$ cat src/rtl/alu_op_sequencer.sv
// Command FIFO and single-issue sequencer for the IEEE-754 alu's level start/valid_out handshake.
// Optional sticky flag accumulator enabled by defining ALU_SEQ_STICKY_FLAGS_EN.
module alu_op_sequencer #(
  parameter int DEPTH = 4,
  parameter int CW    = $clog2(DEPTH) + 1
) (
  input  logic          clk,
  input  logic          rst,
  input  logic          in_valid,
  output logic          in_ready,
  input  logic [31:0]   in_op_a,
  input  logic [31:0]   in_op_b,
  input  logic [2:0]    in_op_code,
  input  logic          in_mode_fp,
  input  logic [1:0]    in_round_mode,
`ifdef ALU_SEQ_STICKY_FLAGS_EN
  input  logic          clr_sticky,
  output logic [4:0]    sticky_flags,
`endif
  output logic [31:0]   alu_op_a,
  output logic [31:0]   alu_op_b,
  output logic [2:0]    alu_op_code,
  output logic          alu_mode_fp,
  output logic [1:0]    alu_round_mode,
  output logic          alu_start,
  input  logic [31:0]   alu_result,
  input  logic          alu_valid_out,
  input  logic [4:0]    alu_flags,
  output logic          out_valid,
  input  logic          out_ready,
  output logic [31:0]   out_result,
  output logic [4:0]    out_flags,
  output logic [2:0]    out_op_code,
  output logic          busy,
  output logic [CW-1:0] fifo_count
);

  localparam int AW = $clog2(DEPTH);

  typedef struct packed {
    logic [31:0] a;
    logic [31:0] b;
    logic [2:0]  op;
    logic        mode;
    logic [1:0]  rm;
  } cmd_t;

  typedef enum logic [1:0] {IDLE, ISSUE, RELEASE} state_t;

  state_t        state, state_nxt;
  cmd_t          mem [DEPTH];
  cmd_t          cmd_in, head;
  logic [AW-1:0] wr_ptr, rd_ptr;
  logic          push, pop, capture;

  assign in_ready = (fifo_count != CW'(DEPTH));
  assign push     = in_valid && in_ready;
  assign cmd_in   = '{a: in_op_a, b: in_op_b, op: in_op_code, mode: in_mode_fp, rm: in_round_mode};
  assign head     = mem[rd_ptr];
  assign busy     = (state != IDLE) || (fifo_count != '0) || out_valid;

  always_ff @(posedge clk) begin
    if (push) mem[wr_ptr] <= cmd_in;
  end

  always_ff @(posedge clk or posedge rst) begin
    if (rst) begin
      wr_ptr     <= '0;
      rd_ptr     <= '0;
      fifo_count <= '0;
    end else begin
      if (push) wr_ptr <= wr_ptr + AW'(1);
      if (pop)  rd_ptr <= rd_ptr + AW'(1);
      case ({push, pop})
        2'b10:   fifo_count <= fifo_count + CW'(1);
        2'b01:   fifo_count <= fifo_count - CW'(1);
        default: ;
      endcase
    end
  end

  always_ff @(posedge clk or posedge rst) begin
    if (rst) state <= IDLE;
    else     state <= state_nxt;
  end

  // Issue waits on the registered out_valid so a capture never overwrites an undrained result.
  always_comb begin
    state_nxt = state;
    pop       = 1'b0;
    capture   = 1'b0;
    unique case (state)
      IDLE: begin
        if ((fifo_count != '0) && !out_valid) begin
          pop       = 1'b1;
          state_nxt = ISSUE;
        end
      end
      ISSUE: begin
        if (alu_valid_out) begin
          capture   = 1'b1;
          state_nxt = RELEASE;
        end
      end
      RELEASE: begin
        if (!alu_valid_out) state_nxt = IDLE;
      end
      default: state_nxt = IDLE;
    endcase
  end

  always_ff @(posedge clk or posedge rst) begin
    if (rst) begin
      alu_op_a       <= '0;
      alu_op_b       <= '0;
      alu_op_code    <= '0;
      alu_mode_fp    <= 1'b0;
      alu_round_mode <= '0;
      alu_start      <= 1'b0;
    end else if (pop) begin
      alu_op_a       <= head.a;
      alu_op_b       <= head.b;
      alu_op_code    <= head.op;
      alu_mode_fp    <= head.mode;
      alu_round_mode <= head.rm;
      alu_start      <= 1'b1;
    end else if (capture) begin
      alu_start      <= 1'b0;
    end
  end

  always_ff @(posedge clk or posedge rst) begin
    if (rst) begin
      out_valid   <= 1'b0;
      out_result  <= '0;
      out_flags   <= '0;
      out_op_code <= '0;
    end else if (capture) begin
      out_valid   <= 1'b1;
      out_result  <= alu_result;
      out_flags   <= alu_flags;
      out_op_code <= alu_op_code;
    end else if (out_valid && out_ready) begin
      out_valid   <= 1'b0;
    end
  end

`ifdef ALU_SEQ_STICKY_FLAGS_EN
  // A clear coinciding with a capture keeps only the newly captured flags.
  always_ff @(posedge clk or posedge rst) begin
    if (rst)             sticky_flags <= '0;
    else if (capture)    sticky_flags <= clr_sticky ? alu_flags : (sticky_flags | alu_flags);
    else if (clr_sticky) sticky_flags <= '0;
  end
`endif

endmodule
$ cat config.mk
export PLATFORM = asap7
export DESIGN_NAME = alu_op_sequencer
export DESIGN_NICKNAME = d
export VERILOG_FILES = /design/src/rtl/alu_op_sequencer.sv
export SDC_FILE = /design/constraint.sdc
export NUM_CORES = 1
export LEC_CHECK = 0
export CORE_MARGIN = 3
export CORE_UTILIZATION = 60
export CORNER = BC
export DETAILED_ROUTE_END_ITERATION = 10
export DONT_BUFFER_PORTS = 1
export GPL_ROUTABILITY_DRIVEN = 0
export PLACE_DENSITY = 0.8
export SKIP_CTS_REPAIR_TIMING = 1
export SYNTH_ARGS = -nofsm -noshare
export SYNTH_HDL_FRONTEND = slang
export SYNTH_SLANG_ARGS = --single-unit
$ cat constraint.sdc
# times in ps, capacitances in fF
create_clock -name clk -period 350 [get_ports clk]
set_input_delay 17.5 -clock clk [delete_from_list [all_inputs] [get_ports clk]]
set_output_delay 17.5 -clock clk [all_outputs]
set_load 0.5 [all_outputs]
$ cat asap7_excerpts/config.mk
# From asap7/config.mk (excerpt)
# The design's config.mk overrides what is set with ?=.
export DONT_USE_CELLS          = *x1p*_ASAP7* *xp*_ASAP7*
export DONT_USE_CELLS          += SDF* ICG*
export MIN_ROUTING_LAYER       ?= M2
export MIN_CLK_ROUTING_LAYER   ?= M4
export MAX_ROUTING_LAYER       ?= M7
$ cat asap7_excerpts/tech.lef
# From asap7/lef/asap7_tech_1x_201209.lef (excerpt)
LAYER M1
  TYPE ROUTING ;
  DIRECTION VERTICAL ;
  PITCH 0.036 ;
  WIDTH 0.018 ;
END M1
LAYER M2
  TYPE ROUTING ;
  DIRECTION HORIZONTAL ;
  WIDTH 0.018 ;
  PITCH 0.045 0.036 ;
END M2
LAYER M3
  TYPE ROUTING ;
  DIRECTION VERTICAL ;
  PITCH 0.036 ;
  WIDTH 0.018 ;
END M3
LAYER M4
  TYPE ROUTING ;
  DIRECTION HORIZONTAL ;
  PITCH 0.048 ;
  WIDTH 0.024 ;
END M4
LAYER M5
  TYPE ROUTING ;
  DIRECTION VERTICAL ;
  PITCH 0.048 ;
  WIDTH 0.024 ;
END M5
LAYER M6
  TYPE ROUTING ;
  DIRECTION HORIZONTAL ;
  PITCH 0.064 ;
  WIDTH 0.032 ;
END M6
LAYER M7
  TYPE ROUTING ;
  DIRECTION VERTICAL ;
  PITCH 0.064 ;
  WIDTH 0.032 ;
  TYPE ROUTING ;
  DIRECTION VERTICAL ;
END M7
# From asap7/lef/asap7sc7p5t_28_R_1x_220121a.lef (excerpt)
SITE asap7sc7p5t
  CLASS CORE ;
  SIZE 0.054 BY 0.270 ;
END asap7sc7p5t
$ cat asap7_excerpts/setRC.tcl
# From asap7/setRC.tcl (excerpt)
# kohm/um and fF/um, for estimates until the routed wires are extracted.
set_layer_rc -layer M2 -resistance 4.62311E-02 -capacitance 1.84542E-01
set_layer_rc -layer M3 -resistance 3.63251E-02 -capacitance 1.53955E-01
set_layer_rc -layer M4 -resistance 2.03083E-02 -capacitance 1.89434E-01
set_layer_rc -layer M5 -resistance 1.93005E-02 -capacitance 1.71593E-01
set_layer_rc -layer M6 -resistance 1.18619E-02 -capacitance 1.76146E-01
set_layer_rc -layer M7 -resistance 1.25311E-02 -capacitance 1.47030E-01
set_wire_rc -signal -resistance 3.23151E-02 -capacitance 1.73323E-01
set_wire_rc -clock -resistance 5.13971E-02 -capacitance 1.44549E-01
$ cat asap7_excerpts/cells.lib
/* Excerpt of the cell library that the flow read, with its values unchanged. It holds, for a
   selection of cell families, the type with the most total area after synthesis of the first run.
   It also covers part of the worst setup path after layout of the first run. Delay tables are given
   for some arcs of that path, cut to the rows and columns near its slews and loads. Where several
   tables fit an arc's edges, the slowest sets its delay; tables that set no delay on this path are
   left out. The other tables are samples, cut to their first index points. All files have the units
   and conditions of the first. Everything else is left out. */
/* asap7/lib/NLDM/asap7sc7p5t_AO_RVT_FF_nldm_211120.lib.gz */
library (asap7sc7p5t_AO_RVT_FF_nldm_211120) {
  delay_model : table_lookup;
  capacitive_load_unit (1,ff);
  leakage_power_unit : "1pW";
  time_unit : "1ps";
  voltage_unit : "1V";
  nom_temperature : 0;
  nom_voltage : 0.77;
  operating_conditions (PVT_0P77V_0C) {
    process : 1;
    temperature : 0;
    voltage : 0.77;
  }
  lu_table_template (delay_template_7x7_x1) {
    variable_1 : input_net_transition;
    variable_2 : total_output_net_capacitance;
  }
  cell (AO21x1_ASAP7_75t_R) {
    area : 0.08748;
    leakage_power () {
      value : 82.0151;
    }
    pin (Y) {
      direction : output;
      function : "(A1 * A2) + (B)";
      timing () {
        related_pin : "B";
        timing_sense : positive_unate;
        timing_type : combinational;
        when : "(!A1 * A2)";
        cell_fall (delay_template_7x7_x1) {
          index_1 ("20, 40");
          index_2 ("0.72, 1.44");
          values ( \
            "18.1893, 20.3957", \
            "21.4145, 23.7052" \
          );
        }
      }
    }
    pin (A1) {
      direction : input;
      capacitance : 0.620008;
      rise_capacitance : 0.620008;
      fall_capacitance : 0.611597;
    }
    pin (A2) {
      direction : input;
      capacitance : 0.634173;
      rise_capacitance : 0.634173;
      fall_capacitance : 0.634001;
    }
    pin (B) {
      direction : input;
      capacitance : 0.634463;
      rise_capacitance : 0.626818;
      fall_capacitance : 0.634463;
    }
  }
}
/* asap7/lib/NLDM/asap7sc7p5t_INVBUF_RVT_FF_nldm_220122.lib.gz */
library (asap7sc7p5t_INVBUF_RVT_FF_nldm_211120) {
  lu_table_template (delay_template_7x7_x1) {
    variable_1 : input_net_transition;
    variable_2 : total_output_net_capacitance;
  }
  cell (BUFx6f_ASAP7_75t_R) {
    area : 0.1458;
    pin (Y) {
      direction : output;
      function : "A";
      timing () {
        related_pin : "A";
        timing_sense : positive_unate;
        timing_type : combinational;
        cell_rise (delay_template_7x7_x1) {
          index_1 ("10, 20, 40");
          index_2 ("46.08, 92.16");
          values ( \
            "33.1754, 54.0266", \
            "35.7968, 56.5456", \
            "39.4394, 60.216" \
          );
        }
      }
    }
    pin (A) {
      direction : input;
      capacitance : 1.33316;
      rise_capacitance : 1.33316;
      fall_capacitance : 1.32962;
    }
  }
}
/* asap7/lib/NLDM/asap7sc7p5t_OA_RVT_FF_nldm_211120.lib.gz */
library (asap7sc7p5t_OA_RVT_FF_nldm_211120) {
  lu_table_template (delay_template_7x7_x1) {
    variable_1 : input_net_transition;
    variable_2 : total_output_net_capacitance;
  }
  cell (OA211x2_ASAP7_75t_R) {
    area : 0.11664;
    leakage_power () {
      value : 109.87;
    }
    pin (Y) {
      direction : output;
      function : "(A1 * B * C) + (A2 * B * C)";
      timing () {
        related_pin : "A2";
        timing_sense : positive_unate;
        timing_type : combinational;
        cell_rise (delay_template_7x7_x1) {
          index_1 ("20, 40");
          index_2 ("5.76, 11.52");
          values ( \
            "30.5321, 38.8452", \
            "34.8583, 43.2293" \
          );
        }
      }
    }
    pin (A1) {
      direction : input;
      capacitance : 0.541166;
      rise_capacitance : 0.536639;
      fall_capacitance : 0.541166;
    }
    pin (A2) {
      direction : input;
      capacitance : 0.570419;
      rise_capacitance : 0.570067;
      fall_capacitance : 0.570419;
    }
    pin (B) {
      direction : input;
      capacitance : 0.437017;
      rise_capacitance : 0.437017;
      fall_capacitance : 0.430291;
    }
    pin (C) {
      direction : input;
      capacitance : 0.447261;
      rise_capacitance : 0.447261;
      fall_capacitance : 0.439142;
    }
  }
}
/* asap7/lib/NLDM/asap7sc7p5t_SIMPLE_RVT_FF_nldm_211120.lib.gz */
library (asap7sc7p5t_SIMPLE_RVT_FF_nldm_250407) {
  lu_table_template (delay_template_7x7) {
    variable_1 : input_net_transition;
    variable_2 : total_output_net_capacitance;
  }
  cell (NAND2x1_ASAP7_75t_R) {
    area : 0.08748;
    cell_leakage_power : 73.0228;
    leakage_power () {
      value : 73.0228;
    }
    pin (Y) {
      direction : output;
      function : "(!A) + (!B)";
    }
    pin (A) {
      direction : input;
      capacitance : 1.07898;
      rise_capacitance : 1.07898;
      fall_capacitance : 1.04531;
    }
    pin (B) {
      direction : input;
      capacitance : 1.08055;
      rise_capacitance : 1.07894;
      fall_capacitance : 1.08055;
    }
  }
  cell (NAND2x2_ASAP7_75t_R) {
    area : 0.1458;
    pin (Y) {
      direction : output;
      function : "(!A) + (!B)";
      timing () {
        related_pin : "B";
        timing_sense : negative_unate;
        timing_type : combinational;
        cell_rise (delay_template_7x7) {
          index_1 ("20, 40, 80, 160");
          index_2 ("2.88, 5.76, 11.52");
          values ( \
            "12.9648, 17.418, 25.23", \
            "17.103, 22.9483, 32.1045", \
            "23.1983, 30.8732, 42.9056", \
            "32.2279, 42.4121, 58.3301" \
          );
        }
      }
    }
    pin (A) {
      direction : input;
      capacitance : 2.09909;
      rise_capacitance : 2.09909;
      fall_capacitance : 2.03619;
    }
    pin (B) {
      direction : input;
      capacitance : 2.22176;
      rise_capacitance : 2.21795;
      fall_capacitance : 2.22176;
    }
  }
  cell (NOR2x1_ASAP7_75t_R) {
    area : 0.08748;
    cell_leakage_power : 45.8729;
    leakage_power () {
      value : 45.8729;
    }
    pin (Y) {
      direction : output;
      function : "(!A * !B)";
    }
    pin (A) {
      direction : input;
      capacitance : 1.08944;
      rise_capacitance : 1.05275;
      fall_capacitance : 1.08944;
    }
    pin (B) {
      direction : input;
      capacitance : 1.10419;
      rise_capacitance : 1.10419;
      fall_capacitance : 1.10223;
    }
  }
}
/* asap7/lib/NLDM/asap7sc7p5t_SEQ_RVT_FF_nldm_220123.lib */
library (asap7sc7p5t_SEQ_RVT_FF_nldm_220123) {
  power_lut_template (passive_power_template_7x1) {
    variable_1 : input_transition_time;
  }
  cell (DFFHQNx1_ASAP7_75t_R) {
    area : 0.2916;
    leakage_power () {
      value : 150.698;
    }
    pin (QN) {
      direction : output;
      function : "IQN";
    }
    pin (CLK) {
      direction : input;
      capacitance : 0.52201;
      rise_capacitance : 0.517449;
      fall_capacitance : 0.52201;
      internal_power () {
        when : "(!D * !QN)";
        fall_power (passive_power_template_7x1) {
          index_1 ("5, 10, 20");
          values ( \
            "0.729938, 0.724046, 0.718802" \
          );
        }
      }
    }
    pin (D) {
      direction : input;
      capacitance : 0.62135;
      rise_capacitance : 0.62135;
      fall_capacitance : 0.619256;
    }
    ff (IQN,IQNN) {
      clocked_on : "CLK";
      next_state : "!D";
    }
  }
}
Yosys cells after proc, flatten, opt, wreduce, memory -nomap -nowiden. Memory sizes are Yosys's and may differ from the RTL's. A register that Yosys moved wholly into a read port is not among the register bits. Cells that the tools add are included.

Register bits: 51. RAM bits: 280. Input bits: 112. Output and inout bits: 117. Word-level logic and storage cells: 50. Memories: 1.

Add/sub/neg operators: 4. Eq/ne operators: 8. Muxes and demuxes: 15. Reductions and logical operators: 13.

Memory list: mem (words 4, width 70, read ports 1, clocked after Yosys merged registers in 1, write ports 1, RTL line 51) `cmd_t mem [DEPTH];`.

Operator list (count): $mux W1 (10); $reduce_bool A2 Y1 (4); $mux W2 (3); $ne A2 B2 Y1 const B (3); $pmux W2 S3 (1); $pmux W3 S2 (1); $add A2 B1 Y2 const B (2); $eq A2 B1 Y1 const B (2); $eq A2 B2 Y1 const B (2); $add A3 B1 Y3 const B (1); $logic_and A1 B1 Y1 (3); $ne A3 B3 Y1 const B (1); $reduce_and A3 Y1 (1); $reduce_bool A3 Y1 (1); $sub A3 B1 Y3 const B (1); $logic_not A2 Y1 (1); $logic_or A1 B1 Y1 (2); $logic_not A1 Y1 (1).

Longest topological paths before layout. Gate-level depths: netlist of the first run.

Depth in word-level cells: 6. Mapped depth: 7. Mapped depth without buffers: 4.

Least setup slack after synthesis of the first run. OpenSTA, ideal clock, no wires.

Kind: register -> register. Start: register fifo_count[1]. End: memory mem[1][10] in the netlist's numbering. Setup time: 15.0 ps. Arrival: 168.1 ps. Data required time: 335.0 ps. Slack: 166.9 ps. Stages on the path, launching flop included: 7. Buffers on the path: 2. Clock period less this slack: 183.1 ps. Cell sequence: DFFASRHQNx1 > NAND2x2 > OA211x2 > BUFx3 > AND2x4 > BUFx6f > AO21x2.

Word-level cells in the longest chain between the ends: 4.

RTL lines: start: declaration (RTL line 35) `output logic [CW-1:0] fifo_count`; start signal: assignment (RTL line 75) `2'b10: fifo_count <= fifo_count + CW'(1);`; start signal: assignment (RTL line 76) `2'b01: fifo_count <= fifo_count - CW'(1);`; $ne A3 B3 Y1 (RTL line 56) `assign in_ready = (fifo_count != CW'(DEPTH));`; $logic_and A1 B1 Y1 (RTL line 57) `assign push = in_valid && in_ready;`; $mux W1 (RTL line 63) `if (push) mem[wr_ptr] <= cmd_in;`; $mux W1 (not written as such) (RTL line 63); end: declaration (RTL line 51).

Every way passes these cells.

Worst setup path in the final report of the first run.
Start: register fifo_count[1]. End: memory mem[0][8] in the netlist's numbering.

The elaborated chain is that of the path after synthesis.

The excerpt's cells in the synthesized netlist of the first run.
Instances and area: DFFHQNx1 (count 280, area 81.648 um^2); AO21x1 (count 249, area 21.783 um^2); OA211x2 (count 144, area 16.796 um^2); NAND2x1 (count 181, area 15.834 um^2); NOR2x1 (count 144, area 12.597 um^2); BUFx6f (count 23, area 3.353 um^2); NAND2x2 (count 2, area 0.292 um^2); types not in the excerpt (21) (count 903, area 107.673 um^2); all cells (count 1926, area 259.976 um^2).

Cell delays on the worst setup path of the routed design of the first run. With extracted wires. A load is pins plus wire; the timer also models wire resistance, so a delay can differ from the table's value at that load.

Kind: register -> register. Launch clock arrival: 75.1 ps.

Arc by arc: DFFASRHQNx1 (pins CLK->QN, edge in and out rise->fall, input wire delay 0.0 ps, input transition 12.1 ps, output load 5.27 fF, arc delay 56.5 ps, arrival at the output 131.7 ps); NAND2x2 (pins B->Y, edge in and out fall->rise, input wire delay 0.6 ps, input transition 40.1 ps, output load 6.72 fF, arc delay 24.3 ps, arrival at the output 156.6 ps); OA211x2 (pins A2->Y, edge in and out rise->rise, input wire delay 0.5 ps, input transition 30.9 ps, output load 7.01 fF, arc delay 34.2 ps, arrival at the output 191.4 ps); BUFx6f (pins A->Y, edge in and out rise->rise, input wire delay 1.0 ps, input transition 28.4 ps, output load 81.58 fF, arc delay 22.6 ps, arrival at the output 215.0 ps); NOR2x1 (pins B->Y, edge in and out rise->fall, input wire delay 73.0 ps, input transition 232.3 ps, output load 1.07 fF, arc delay 23.9 ps, arrival at the output 311.9 ps); AO21x1 (pins B->Y, edge in and out fall->fall, input wire delay 0.1 ps, input transition 35.0 ps, output load 0.84 fF, arc delay 21.0 ps, arrival at the output 333.0 ps); BUFx2 (pins A->Y, edge in and out fall->fall, input wire delay 0.1 ps, input transition 11.9 ps, output load 1.21 fF, arc delay 15.2 ps, arrival at the output 348.3 ps).

Arrival: 348.5 ps. Data required time: 420.1 ps. Slack: 71.6 ps.

==> impl_metrics.yaml, run 1 <==
outcome:
  run_status: "finished, violations left"
  violated_checks: "negative hold slack"
critical_path:
  worstPathBufferInverterCount: 2
  critPathMaxStageDelay_ps: 57
  endpoint_type_of_the_worst_setup_path: "register"
  critical_path_rt_ps: 420
  crit-reg2reg-capture: "mem[0][8]$_DFFE_PP_"
  critical_path.max_fanout: 76
  criticalPathCategory: "register to register"
  timing.critical_path.cells: "NAND2x2 -> OA211x2 -> BUFx6f -> NOR2x1 -> AO21x1 -> BUFx2"
  worst_ep_arrival_time_ps: 348
  ff2ff_setup_slack_ps: 72
  cp_max_delay_cell: "DFFASRHQNx1_ASAP7_75t_R"
  reg2reg_depth: 6
  timing.critical_path.from_type: "register"
  path_delay_family: "flip-flops"
  regToRegStartpoint: "fifo_count[1]$_DFFE_PP0P_"
floorplan:
  die_width_um: 26.8
  rows: 76
  dieArea_um2: 719
  core_um2: 427
  starting_utilization_of_the_core_area: 0.609
  die_h_um: 26.8
  pin_count: 229
final_layout:
  fin_nets: 2516
  num_antenna_cells: 0
  area_growth_syn_to_layout_pct: 16.1
  post_route_cells_drive_above_1_share: 0.349
  final_cell_count_no_fill: 2592
pwr:
  irDropWorstVdd_v: 0.0132
  comb_power_share: 0.471
  power_density_nw_per_um2: 33600
  intPower_mw: 6.71
  power.share.clock: 0.144
  power.total_mw: 10.1
  total_leakage_power_nw: 164
  power.switching_mw: 3.42
  sw_frac_of_total: 0.338
  sequentialPowerShare: 0.385
drt:
  drc_errors: 0
  num_vias: 18800
  post_drt_wl_per_cell_um: 2.36
  final_antenna_net_count: 0
  routed_via_density: 7.24
  detail_route.wirelength.m2_um: 2090
  dr_wl_m3_um: 2880
  wirelength_um: 6120
  m4_wirelength_um: 952
  drt_first_iter_violations: 405
  detail_route.first_pass.iterations: 4
clock_tree:
  htreeDepth: 2
  clock_latency_ps: 76
  tritoncts: "done"
  tritoncts_num_sinks: 401
  cts_max_path_buffers: 3
  clk_transition_reported_paths_ps: 12
  clockRootBuffer: "BUFx4_ASAP7_75t_R"
  cts_buffers: 45
timing:
  min_hold_slack_ps: -56.1
  fmaxAchievable_mhz: 3590
  worst_pin_slew_ps: 234
  setup_tns_ps: 0
  finalCritPeriodShare: 0.795
  slew-limit-headroom: 0.269
  fin_skew_ps: 5.60
  final-hold-violation-count: 274
  post-route-min-period_ps: 278
  setup_viol_count_final: 0
  timing_max_transition_violations_final: 0
  rsz0062_at_grt: "false"
grt:
  grt.overflow.total: 0
  grt_util_all_layers: 0.0900
  first_global_vias: 14800
  grt_start_max_net_pins: 112
  global_route_wire_length_before_repair_um: 8460
yosys:
  synthFlopType: "DFFHQNx1_ASAP7_75t_R"
  avgSynthCellArea_um2: 0.135
  synth_warnings: 1
  synthCells: 1926
  synth-seq-area-share: 0.490
  yosys_register_bits: 401
  synth.cell_area_um2: 260
  synth-async-reset-ratio: 0.302
  yosysUniqueCellTypes: 28
worst_hold_path:
  hold_end: "mem[3][13]$_DFFE_PP_"
  holdPathStages: 1
  hold_path_startpoint: "in_op_b[7]"
  hold_path_class: "primary input to register"
placement:
  buffer_ports.inserted: 0
  placed_cell_count: 2076
  dp.final_hpwl_um: 3550
job:
  max_cap_viol_count: 0
synthesized netlist by cell type (3+ instances only):
cell type                  n  area [um2]
NOR2x1_ASAP7_75t_R       144        12.6
NAND2x1_ASAP7_75t_R      181        15.8
DFFASRHQNx1_ASAP7_75t_R  121        45.9
BUFx12f_ASAP7_75t_R        8        2.10
AND3x1_ASAP7_75t_R        71        6.21
AND2x2_ASAP7_75t_R         3       0.262
AO21x1_ASAP7_75t_R       249        21.8
BUFx3_ASAP7_75t_R         47        4.11
OA211x2_ASAP7_75t_R      144        16.8
BUFx2_ASAP7_75t_R         70        5.10
INVx1_ASAP7_75t_R        277        12.1
OR3x1_ASAP7_75t_R         73        6.39
BUFx6f_ASAP7_75t_R        23        3.35
AO21x2_ASAP7_75t_R        33        3.37
AOI21x1_ASAP7_75t_R       70        8.16
XNOR2x2_ASAP7_75t_R        7        1.12
DFFHQNx1_ASAP7_75t_R     280        81.6
OA21x2_ASAP7_75t_R       111        11.3
stage by stage:
| step | utilization | cell area (um2) | worst slack [ps] |
|---|---|---|---|
| final | 0.708 | 302 | 71.6 |
| after global routing | 0.708 | 302 | 74.2 |
| after CTS | 0.634 | 270 | 86.5 |
| after detailed placement | 0.605 | 258 | 91.3 |
| after global placement | 0.605 | 258 | 95.1 |
| after floorplan | - | 265 | 108 |
worst reg2reg max path, stage by stage, from the launching register on:
cell and delay [ps]:
DFFASRHQNx1_ASAP7_75t_R 57, NAND2x2_ASAP7_75t_R 25, OA211x2_ASAP7_75t_R 35, BUFx6f_ASAP7_75t_R 24
NOR2x1_ASAP7_75t_R 97, AO21x1_ASAP7_75t_R 21, BUFx2_ASAP7_75t_R 15
power groups by stage:
stage          Clock [mW]  Sequential (mW)  Combinational [mW]
6_report             1.46             3.90                4.78
2_1_floorplan           0             3.90                3.98
4_1_cts              1.46             3.90                4.20
3_5_place_dp            0             3.95                4.18
3_3_place_gp            0             3.93                4.14
5_1_grt              1.52             3.95                4.99
placed cells by master, fill, tap and decap left out, types with 2 or more instances in the layout:
cell and count:
OA211x2_ASAP7_75t_R 144, DFFASRHQNx1_ASAP7_75t_R 121, NAND2x1_ASAP7_75t_R 181, XNOR2x2_ASAP7_75t_R 7, AOI21x1_ASAP7_75t_R 70, AND2x2_ASAP7_75t_R 3
OA21x2_ASAP7_75t_R 111, INVx1_ASAP7_75t_R 275, AND3x1_ASAP7_75t_R 71, NOR2x1_ASAP7_75t_R 143, OR3x1_ASAP7_75t_R 72, BUFx12_ASAP7_75t_R 4
BUFx6f_ASAP7_75t_R 14, AO21x1_ASAP7_75t_R 249, TIEHIx1_ASAP7_75t_R 121, BUFx8_ASAP7_75t_R 49, AND4x1_ASAP7_75t_R 2, BUFx4f_ASAP7_75t_R 4
BUFx3_ASAP7_75t_R 12, OAI21x1_ASAP7_75t_R 2, BUFx2_ASAP7_75t_R 451, AO21x2_ASAP7_75t_R 33, OR2x2_ASAP7_75t_R 2, INVx3_ASAP7_75t_R 2
DFFHQNx1_ASAP7_75t_R 280, NAND2x2_ASAP7_75t_R 2, BUFx4_ASAP7_75t_R 7
final cells by class:
class                      count  area (um2)
fill                        1949         125
inverter                     277        12.2
tie                          121        5.29
multi-input combinational   1099         106
tap                          152        4.43
clock inverter                 1      0.0729
sequential                   401         128
clock buffer                  82        12.0
timing repair buffer         459        34.7
kinds of logic (layout without fill, tap and decap cells):
family                 after synthesis  after routing  synth area share
AO/OA/AOI/OAI                      610            610             0.238
XOR/XNOR                             8              8           0.00494
buffers and inverters              425            819             0.103
AND/OR/NAND/NOR                    481            481             0.164
flip-flops                         401            401             0.490
other                                1            121          0.000168
worst max-delay path by stage:
| stage | startpoint | endpoint | cells past startpoint |
|---|---|---|---|
| finish | fifo_count[1]$_DFFE_PP0P_ | mem[0][8]$_DFFE_PP_ | 6 |
| global route | fifo_count[2]$_DFFE_PP0P_ | alu_op_a[31]$_DFFE_PP0P_ | 5 |
| CTS | fifo_count[2]$_DFFE_PP0P_ | alu_op_a[14]$_DFFE_PP0P_ | 5 |
| detailed placement | fifo_count[2]$_DFFE_PP0P_ | alu_op_a[14]$_DFFE_PP0P_ | 5 |
| global placement | fifo_count[2]$_DFFE_PP0P_ | alu_op_b[6]$_DFFE_PP0P_ | 5 |
| floorplan | rst | alu_mode_fp$_DFFE_PP0P_ | 1 |
metal layers:
| metal | part of all wire | GRT usage | up-vias |
|---|---|---|---|
| M7 | 0 | 0 | - |
| M6 | 0 | 0 | 0 |
| M5 | 0.033 | 0.0265 | 2 |
| M4 | 0.16 | 0.0532 | 188 |
| M3 | 0.47 | 0.164 | 1433 |
| M2 | 0.34 | 0.200 | 10000 |
| M1 | - | - | 7126 |
registers in the layout, summed over array words and instances, names as in the netlist, 3 cells and up:
| name | count |
|---|---|
| mem | 280 |
| alu_op_a | 32 |
| fifo_count | 3 |
| out_op_code | 3 |
| out_flags | 5 |
| alu_op_b | 32 |
| out_result | 32 |
| alu_op_code | 3 |
No activity file was read; power rests on OpenSTA's default activity.
==> inputs of run 2 (changes only) <==
- clock period: 350 -> 270 ps (I/O delays scaled with it)
==> run 2 against run 1 <==
Compared with the run above: the run still ends with negative hold slack unresolved; setup slack got worse by 48 ps; register-to-register slack got worse by 48 ps; sequential share of layout area shrank 0.32 points.
==> impl_metrics.yaml, run 2 (same netlist as run 1, synthesis figures left out) <==
placement:
  placement.cell_area_um2: 260
  placed_cell_count: 2091
  buffer_ports.inserted: 0
  preCtsSetupSlack_ps: 53.8
  dp.final_hpwl_um: 3710
timing:
  setup_tns_ps: 0
  final-hold-violation-count: 276
  worst_pin_slew_ps: 167
  setup_viol_count_final: 0
  min_hold_slack_ps: -60.3
  timing_max_transition_violations_final: 0
  fmaxAchievable_mhz: 4060
  post-route-min-period_ps: 246
  layout_setup_ws_ps: 23.9
  slew-limit-headroom: 0.477
  finalCritPeriodShare: 0.911
  rsz0062_at_grt: "false"
  fin_skew_ps: 5.20
outcome:
  violated_checks: "negative hold slack"
  run_status: "finished, violations left"
grt:
  global_route_wire_length_before_repair_um: 8440
  grt_util_all_layers: 0.0904
  grt_start_max_net_pins: 78
  grt.overflow.total: 0
  first_global_vias: 15000
final_layout:
  finish.instance_area_um2: 304
  area_growth_syn_to_layout_pct: 17.0
  num_antenna_cells: 0
  fin_nets: 2536
  layout_common_cells: "BUFx2_ASAP7_75t_R (453), DFFHQNx1_ASAP7_75t_R (280), INVx1_ASAP7_75t_R (276), AO21x1_ASAP7_75t_R (249), NAND2x1_ASAP7_75t_R (181)"
  final-seq-area_um2: 128
  largest_reg_flops: 280
  filler_cell_count: 1891
  area_of_the_multi_input_gates_um2: 106
  post_route_cells_drive_above_1_share: 0.354
  registers.top_by_ff_count: "mem"
  final_cell_count_no_fill: 2612
  util_after_layout: 0.713
  layout.cells.most_common: "BUFx2_ASAP7_75t_R"
critical_path:
  critPathMaxStageDelay_ps: 56
  timing.critical_path.from_type: "register"
  critical_path.max_fanout: 70
  cp_max_delay_cell: "DFFASRHQNx1_ASAP7_75t_R"
  endpoint_type_of_the_worst_setup_path: "register"
  criticalPathCategory: "register to register"
  worst_ep_arrival_time_ps: 313
  critical_path_rt_ps: 336
  timing.critical_path.cells: "NAND2x2 -> OA211x2 -> AND2x4 -> AO21x1 -> BUFx2"
pwr:
  total_leakage_power_nw: 166
  intPower_mw: 8.66
  sw_frac_of_total: 0.341
  sequentialPowerShare: 0.385
  power.share.clock: 0.145
  comb_power_share: 0.470
  power.total_mw: 13.1
  power.switching_mw: 4.48
  irDropWorstVdd_v: 0.0157
  power_density_nw_per_um2: 43200
floorplan:
  core_um2: 427
  starting_utilization_of_the_core_area: 0.609
  die_width_um: 26.8
  pin_count: 229
  rows: 76
  die_h_um: 26.8
  dieArea_um2: 719
drt:
  detail_route.wirelength.m2_um: 2180
  drt_first_iter_violations: 363
  m4_wirelength_um: 908
  num_vias: 19100
  post_drt_wl_per_cell_um: 2.41
  routed_via_density: 7.30
  drc_errors: 0
  final_antenna_net_count: 0
  dr_wl_m3_um: 2970
  wirelength_um: 6290
  detail_route.first_pass.iterations: 4
job:
  max_cap_viol_count: 0
worst_hold_path:
  hold_path_class: "primary input to register"
clock_tree:
  cts_max_path_buffers: 3
  clock_latency_ps: 77
  tritoncts: "done"
  cts_buffers: 45
  tritoncts_num_sinks: 401
  clk_transition_reported_paths_ps: 12
  clockRootBuffer: "BUFx4_ASAP7_75t_R"
  htreeDepth: 2
[run 2: worst max-delay path, delay by kind of cell (launching register included)]
family	cells	cell delay, ps
flip-flops	1	56
AND/OR/NAND/NOR	2	68
AO/OA/AOI/OAI	2	57
buffers and inverters	1	14
[run 2: power by group through the flow]
stage / clock (mW) / combinational (mW) / sequential (mW)
finish: 1.90 / 6.18 / 5.06
global route: 1.98 / 6.46 / 5.12
CTS: 1.90 / 5.47 / 5.05
detailed placement: 0 / 5.45 / 5.12
global placement: 0 / 5.38 / 5.10
floorplan: 0 / 5.16 / 5.05
[run 2: area by class of cell]
| type | instances | area share |
|---|---|---|
| Clock buffer | 80 | 0.0393 |
| Multi-Input combinational cell | 1099 | 0.348 |
| Tie cell | 121 | 0.0174 |
| Clock inverter | 3 | 0.000623 |
| Inverter | 277 | 0.0400 |
| Timing Repair Buffer | 479 | 0.121 |
| Sequential cell | 401 | 0.419 |
| Tap cell | 152 | 0.0146 |
[run 2: final timing paths]
kind,from,to,slack (ps),cells after the start
max in group asynchronous,rst,out_result[11]$_DFFE_PP0P_,228,2
worst min register to register,mem[2][62]$_DFFE_PP_,mem[2][62]$_DFFE_PP_,45,2
worst max register to register,fifo_count[1]$_DFFE_PP0P_,mem[1][69]$_DFFE_PP_,24,5
min in group asynchronous,rst,out_result[18]$_DFFE_PP0P_,-53,1
worst min-delay path,in_op_a[28],mem[3][66]$_DFFE_PP_,-60,1
worst max-delay path,fifo_count[1]$_DFFE_PP0P_,mem[1][69]$_DFFE_PP_,24,5
[run 2: layer usage]
layer  part of all wire  up-vias  GRT usage
M7                    0        -          0
M6                    0        0          0
M5                0.037        0     0.0282
M4                 0.14      207     0.0475
M3                 0.47     1444      0.168
M2                 0.35    10300      0.200
M1                    -     7166          -
==> inputs of run 3 (changes only) <==
- ABC_AREA: not set -> 1
==> run 3 against run 2 <==
Compared with the run above: wire length rose by 1.4%; global-route usage rose by 0.16 points; die area rose by 3.3%; fmax fell by 7.3%; count of clock-buffer cells in the layout did not move; synthesized area rose by 4.3%; combinational power rose by 1%; the flow still finishes with violations (negative hold slack); utilization rose by 1.6 points; synthesized cell count rose by 6.2%; final area rose by 5.7%; sequential cell count did not move.
==> impl_metrics.yaml, run 3 <==
critical_path:
  worstPathBufferInverterCount: 2
  criticalPathCategory: "register to register"
  critPathMaxStageDelay_ps: 54
  path_delay_family: "compound AO/OA/AOI/OAI gates"
  timing.critical_path.cells: "NAND2x1 -> OAI21x1 -> BUFx2 -> NOR2x2 -> BUFx6f -> AO21x1 -> OAI21x1"
  timing.critical_path.mode_cell: "OAI21x1_ASAP7_75t_R"
  reg2reg_depth: 7
  endpoint_type_of_the_worst_setup_path: "register"
  cp_max_delay_cell: "DFFASRHQNx1_ASAP7_75t_R"
  regToRegStartpoint: "fifo_count[1]$_DFFE_PP0P_"
  worst_setup_path_endpoint: "mem[3][55]$_DFFE_PP_"
  critical_path_depth: 7
  ff2ff_setup_slack_ps: 5
  crit-reg2reg-capture: "mem[3][55]$_DFFE_PP_"
  critical_path.max_fanout: 66
  worst_ep_arrival_time_ps: 326
  timing.critical_path.from_type: "register"
  critical_path_rt_ps: 331
  cp-startpoint: "fifo_count[1]$_DFFE_PP0P_"
drt:
  final_antenna_net_count: 0
  drt_first_iter_violations: 396
  detail_route.first_pass.iterations: 4
  m4_wirelength_um: 820
  dr_wl_m3_um: 3170
  num_vias: 19600
  detail_route.wirelength.m2_um: 2110
  wirelength_um: 6380
  drc_errors: 0
  post_drt_wl_per_cell_um: 2.30
  routed_via_density: 7.10
floorplan:
  die_h_um: 27.3
  die_width_um: 27.3
  pin_count: 229
  rows: 77
  starting_utilization_of_the_core_area: 0.614
  dieArea_um2: 743
  core_um2: 441
placement:
  buffer_ports.inserted: 0
  dp.final_hpwl_um: 3930
  placed_cell_count: 2220
  preCtsSetupSlack_ps: 32.1
timing:
  timing_max_transition_violations_final: 0
  setup_viol_count_final: 0
  finalCritPeriodShare: 0.983
  rsz0062_at_grt: "false"
  post-route-min-period_ps: 265
  min_hold_slack_ps: -53.1
  slew-limit-headroom: 0.132
  final-hold-violation-count: 123
  setup_tns_ps: 0
  fin_skew_ps: 5.85
  layout_setup_ws_ps: 4.62
  worst_pin_slew_ps: 278
  fmaxAchievable_mhz: 3770
pwr:
  power_density_nw_per_um2: 40200
  power.share.clock: 0.141
  total_leakage_power_nw: 165
  sw_frac_of_total: 0.386
  intPower_mw: 7.94
  power.switching_mw: 4.98
  comb_power_share: 0.483
  sequentialPowerShare: 0.376
  irDropWorstVdd_v: 0.0231
clock_tree:
  tritoncts_num_sinks: 401
  clockRootBuffer: "BUFx4_ASAP7_75t_R"
  clk_transition_reported_paths_ps: 12
  cts_max_path_buffers: 3
  cts_buffers: 45
  htreeDepth: 2
  clock_latency_ps: 77
  tritoncts: "done"
yosys:
  yosys_register_bits: 401
  synth-seq-area-share: 0.470
  synth_warnings: 1
  synth.most_common_cell: "AO21x1_ASAP7_75t_R"
  synthFlopType: "DFFHQNx1_ASAP7_75t_R"
  synth.cell_area_um2: 271
  yosys-top-cells-count: "AO21x1_ASAP7_75t_R (307), OAI21x1_ASAP7_75t_R (297), DFFHQNx1_ASAP7_75t_R (280)"
  avgSynthCellArea_um2: 0.133
  synthCells: 2045
  synth-async-reset-ratio: 0.302
  yosysUniqueCellTypes: 24
  yosys.area.top_type_share: 0.301
  leading_post_synthesis_cells_by_cell_area: "DFFHQNx1_ASAP7_75t_R (30%), DFFASRHQNx1_ASAP7_75t_R (17%), OAI21x1_ASAP7_75t_R (13%)"
  synth_largest_area_cell: "DFFHQNx1_ASAP7_75t_R"
grt:
  grt.overflow.total: 0
  grt_start_max_net_pins: 169
  grt_util_all_layers: 0.0920
  global_route_wire_length_before_repair_um: 8840
  first_global_vias: 16000
final_layout:
  post_route_cells_drive_above_1_share: 0.289
  final_cell_count_no_fill: 2767
  layout_common_cells: "BUFx2_ASAP7_75t_R (480), AO21x1_ASAP7_75t_R (307), OAI21x1_ASAP7_75t_R (297), DFFHQNx1_ASAP7_75t_R (280), INVx1_ASAP7_75t_R (277)"
  layout.cells.most_common: "BUFx2_ASAP7_75t_R"
  area_growth_syn_to_layout_pct: 18.6
  registers.top_by_ff_count: "mem"
  fin_nets: 2688
  filler_cell_count: 2007
  num_antenna_cells: 0
  largest_reg_flops: 280
worst_hold_path:
  holdPathStages: 2
  hold_path_class: "primary input to register"
outcome:
  run_status: "finished, violations left"
  violated_checks: "negative hold slack"
job:
  max_cap_viol_count: 0
run 3: cell count changes after synthesis, moves of 58 or more:
cell / previous run / this run
NOR2x1_ASAP7_75t_R: 144 / 238
OA211x2_ASAP7_75t_R: 144 / 0
AO21x1_ASAP7_75t_R: 249 / 307
OR3x1_ASAP7_75t_R: 73 / 0
OAI21x1_ASAP7_75t_R: 2 / 297
AND3x1_ASAP7_75t_R: 71 / 1
run 3: per-layer routing:
layer,track usage,part of all wire,vias to the layer above
M7,0,0,-
M6,0,0,0
M5,0.0367,0.043,0
M4,0.0406,0.13,216
M3,0.176,0.50,1351
M2,0.199,0.33,10600
M1,-,-,7481
run 3: worst register-to-register path: cells and delay by family (launching register included):
kind / cells / stage delay, ps
buffers and inverters: 2 / 54
AO/OA/AOI/OAI: 3 / 102
flip-flops: 1 / 54
AND/OR/NAND/NOR: 2 / 41
run 3: worst min-delay path by stage:
| stage | from | to |
|---|---|---|
| floorplan | out_ready | out_valid$_DFFE_PP0P_ |
| global placement | out_ready | out_valid$_DFFE_PP0P_ |
| detailed placement | out_ready | out_valid$_DFFE_PP0P_ |
| CTS | out_ready | out_valid$_DFFE_PP0P_ |
| global route | in_op_b[13] | mem[3][19]$_DFFE_PP_ |
| finish | in_op_code[1] | mem[1][4]$_DFFE_PP_ |
run 3: logic make-up (layout without fill, tap and decap cells):
family | Yosys count | after routing | share of synthesized area
compound gates | 777 | 777 | 0.294
simple gates | 435 | 435 | 0.146
buf+inv | 425 | 873 | 0.0863
flops | 401 | 401 | 0.470
xor+xnor | 6 | 6 | 0.00355
other cells | 1 | 121 | 0.000161
run 3: per-stage QoR:
stage	utilization	power, mW	cell area [um2]
final	0.729	12.9	322
after global routing	0.729	13.4	322
after CTS	0.652	12.4	288
after detailed placement	0.626	10.7	276
after global placement	0.626	10.6	276
after floorplan	-	10.1	276
run 3: area by class of cell:
cell class	count	area (um2)	area share
timing repair buffer	510	40.0	0.124
inverter	279	12.3	0.0382
clock buffer	80	11.3	0.0351
sequential	401	128	0.397
tap	154	4.49	0.0140
multi-input combinational	1218	120	0.374
clock inverter	4	0.233	0.000726
tie	121	5.29	0.0165
run 3: power by group through the flow:
| stage | Combinational (mW) | Sequential [mW] | Clock [mW] |
|---|---|---|---|
| floorplan | 5.23 | 4.84 | 0 |
| global placement | 5.68 | 4.90 | 0 |
| detailed placement | 5.75 | 4.92 | 0 |
| CTS | 5.77 | 4.85 | 1.82 |
| global route | 6.55 | 4.92 | 1.90 |
| finish | 6.25 | 4.86 | 1.82 |
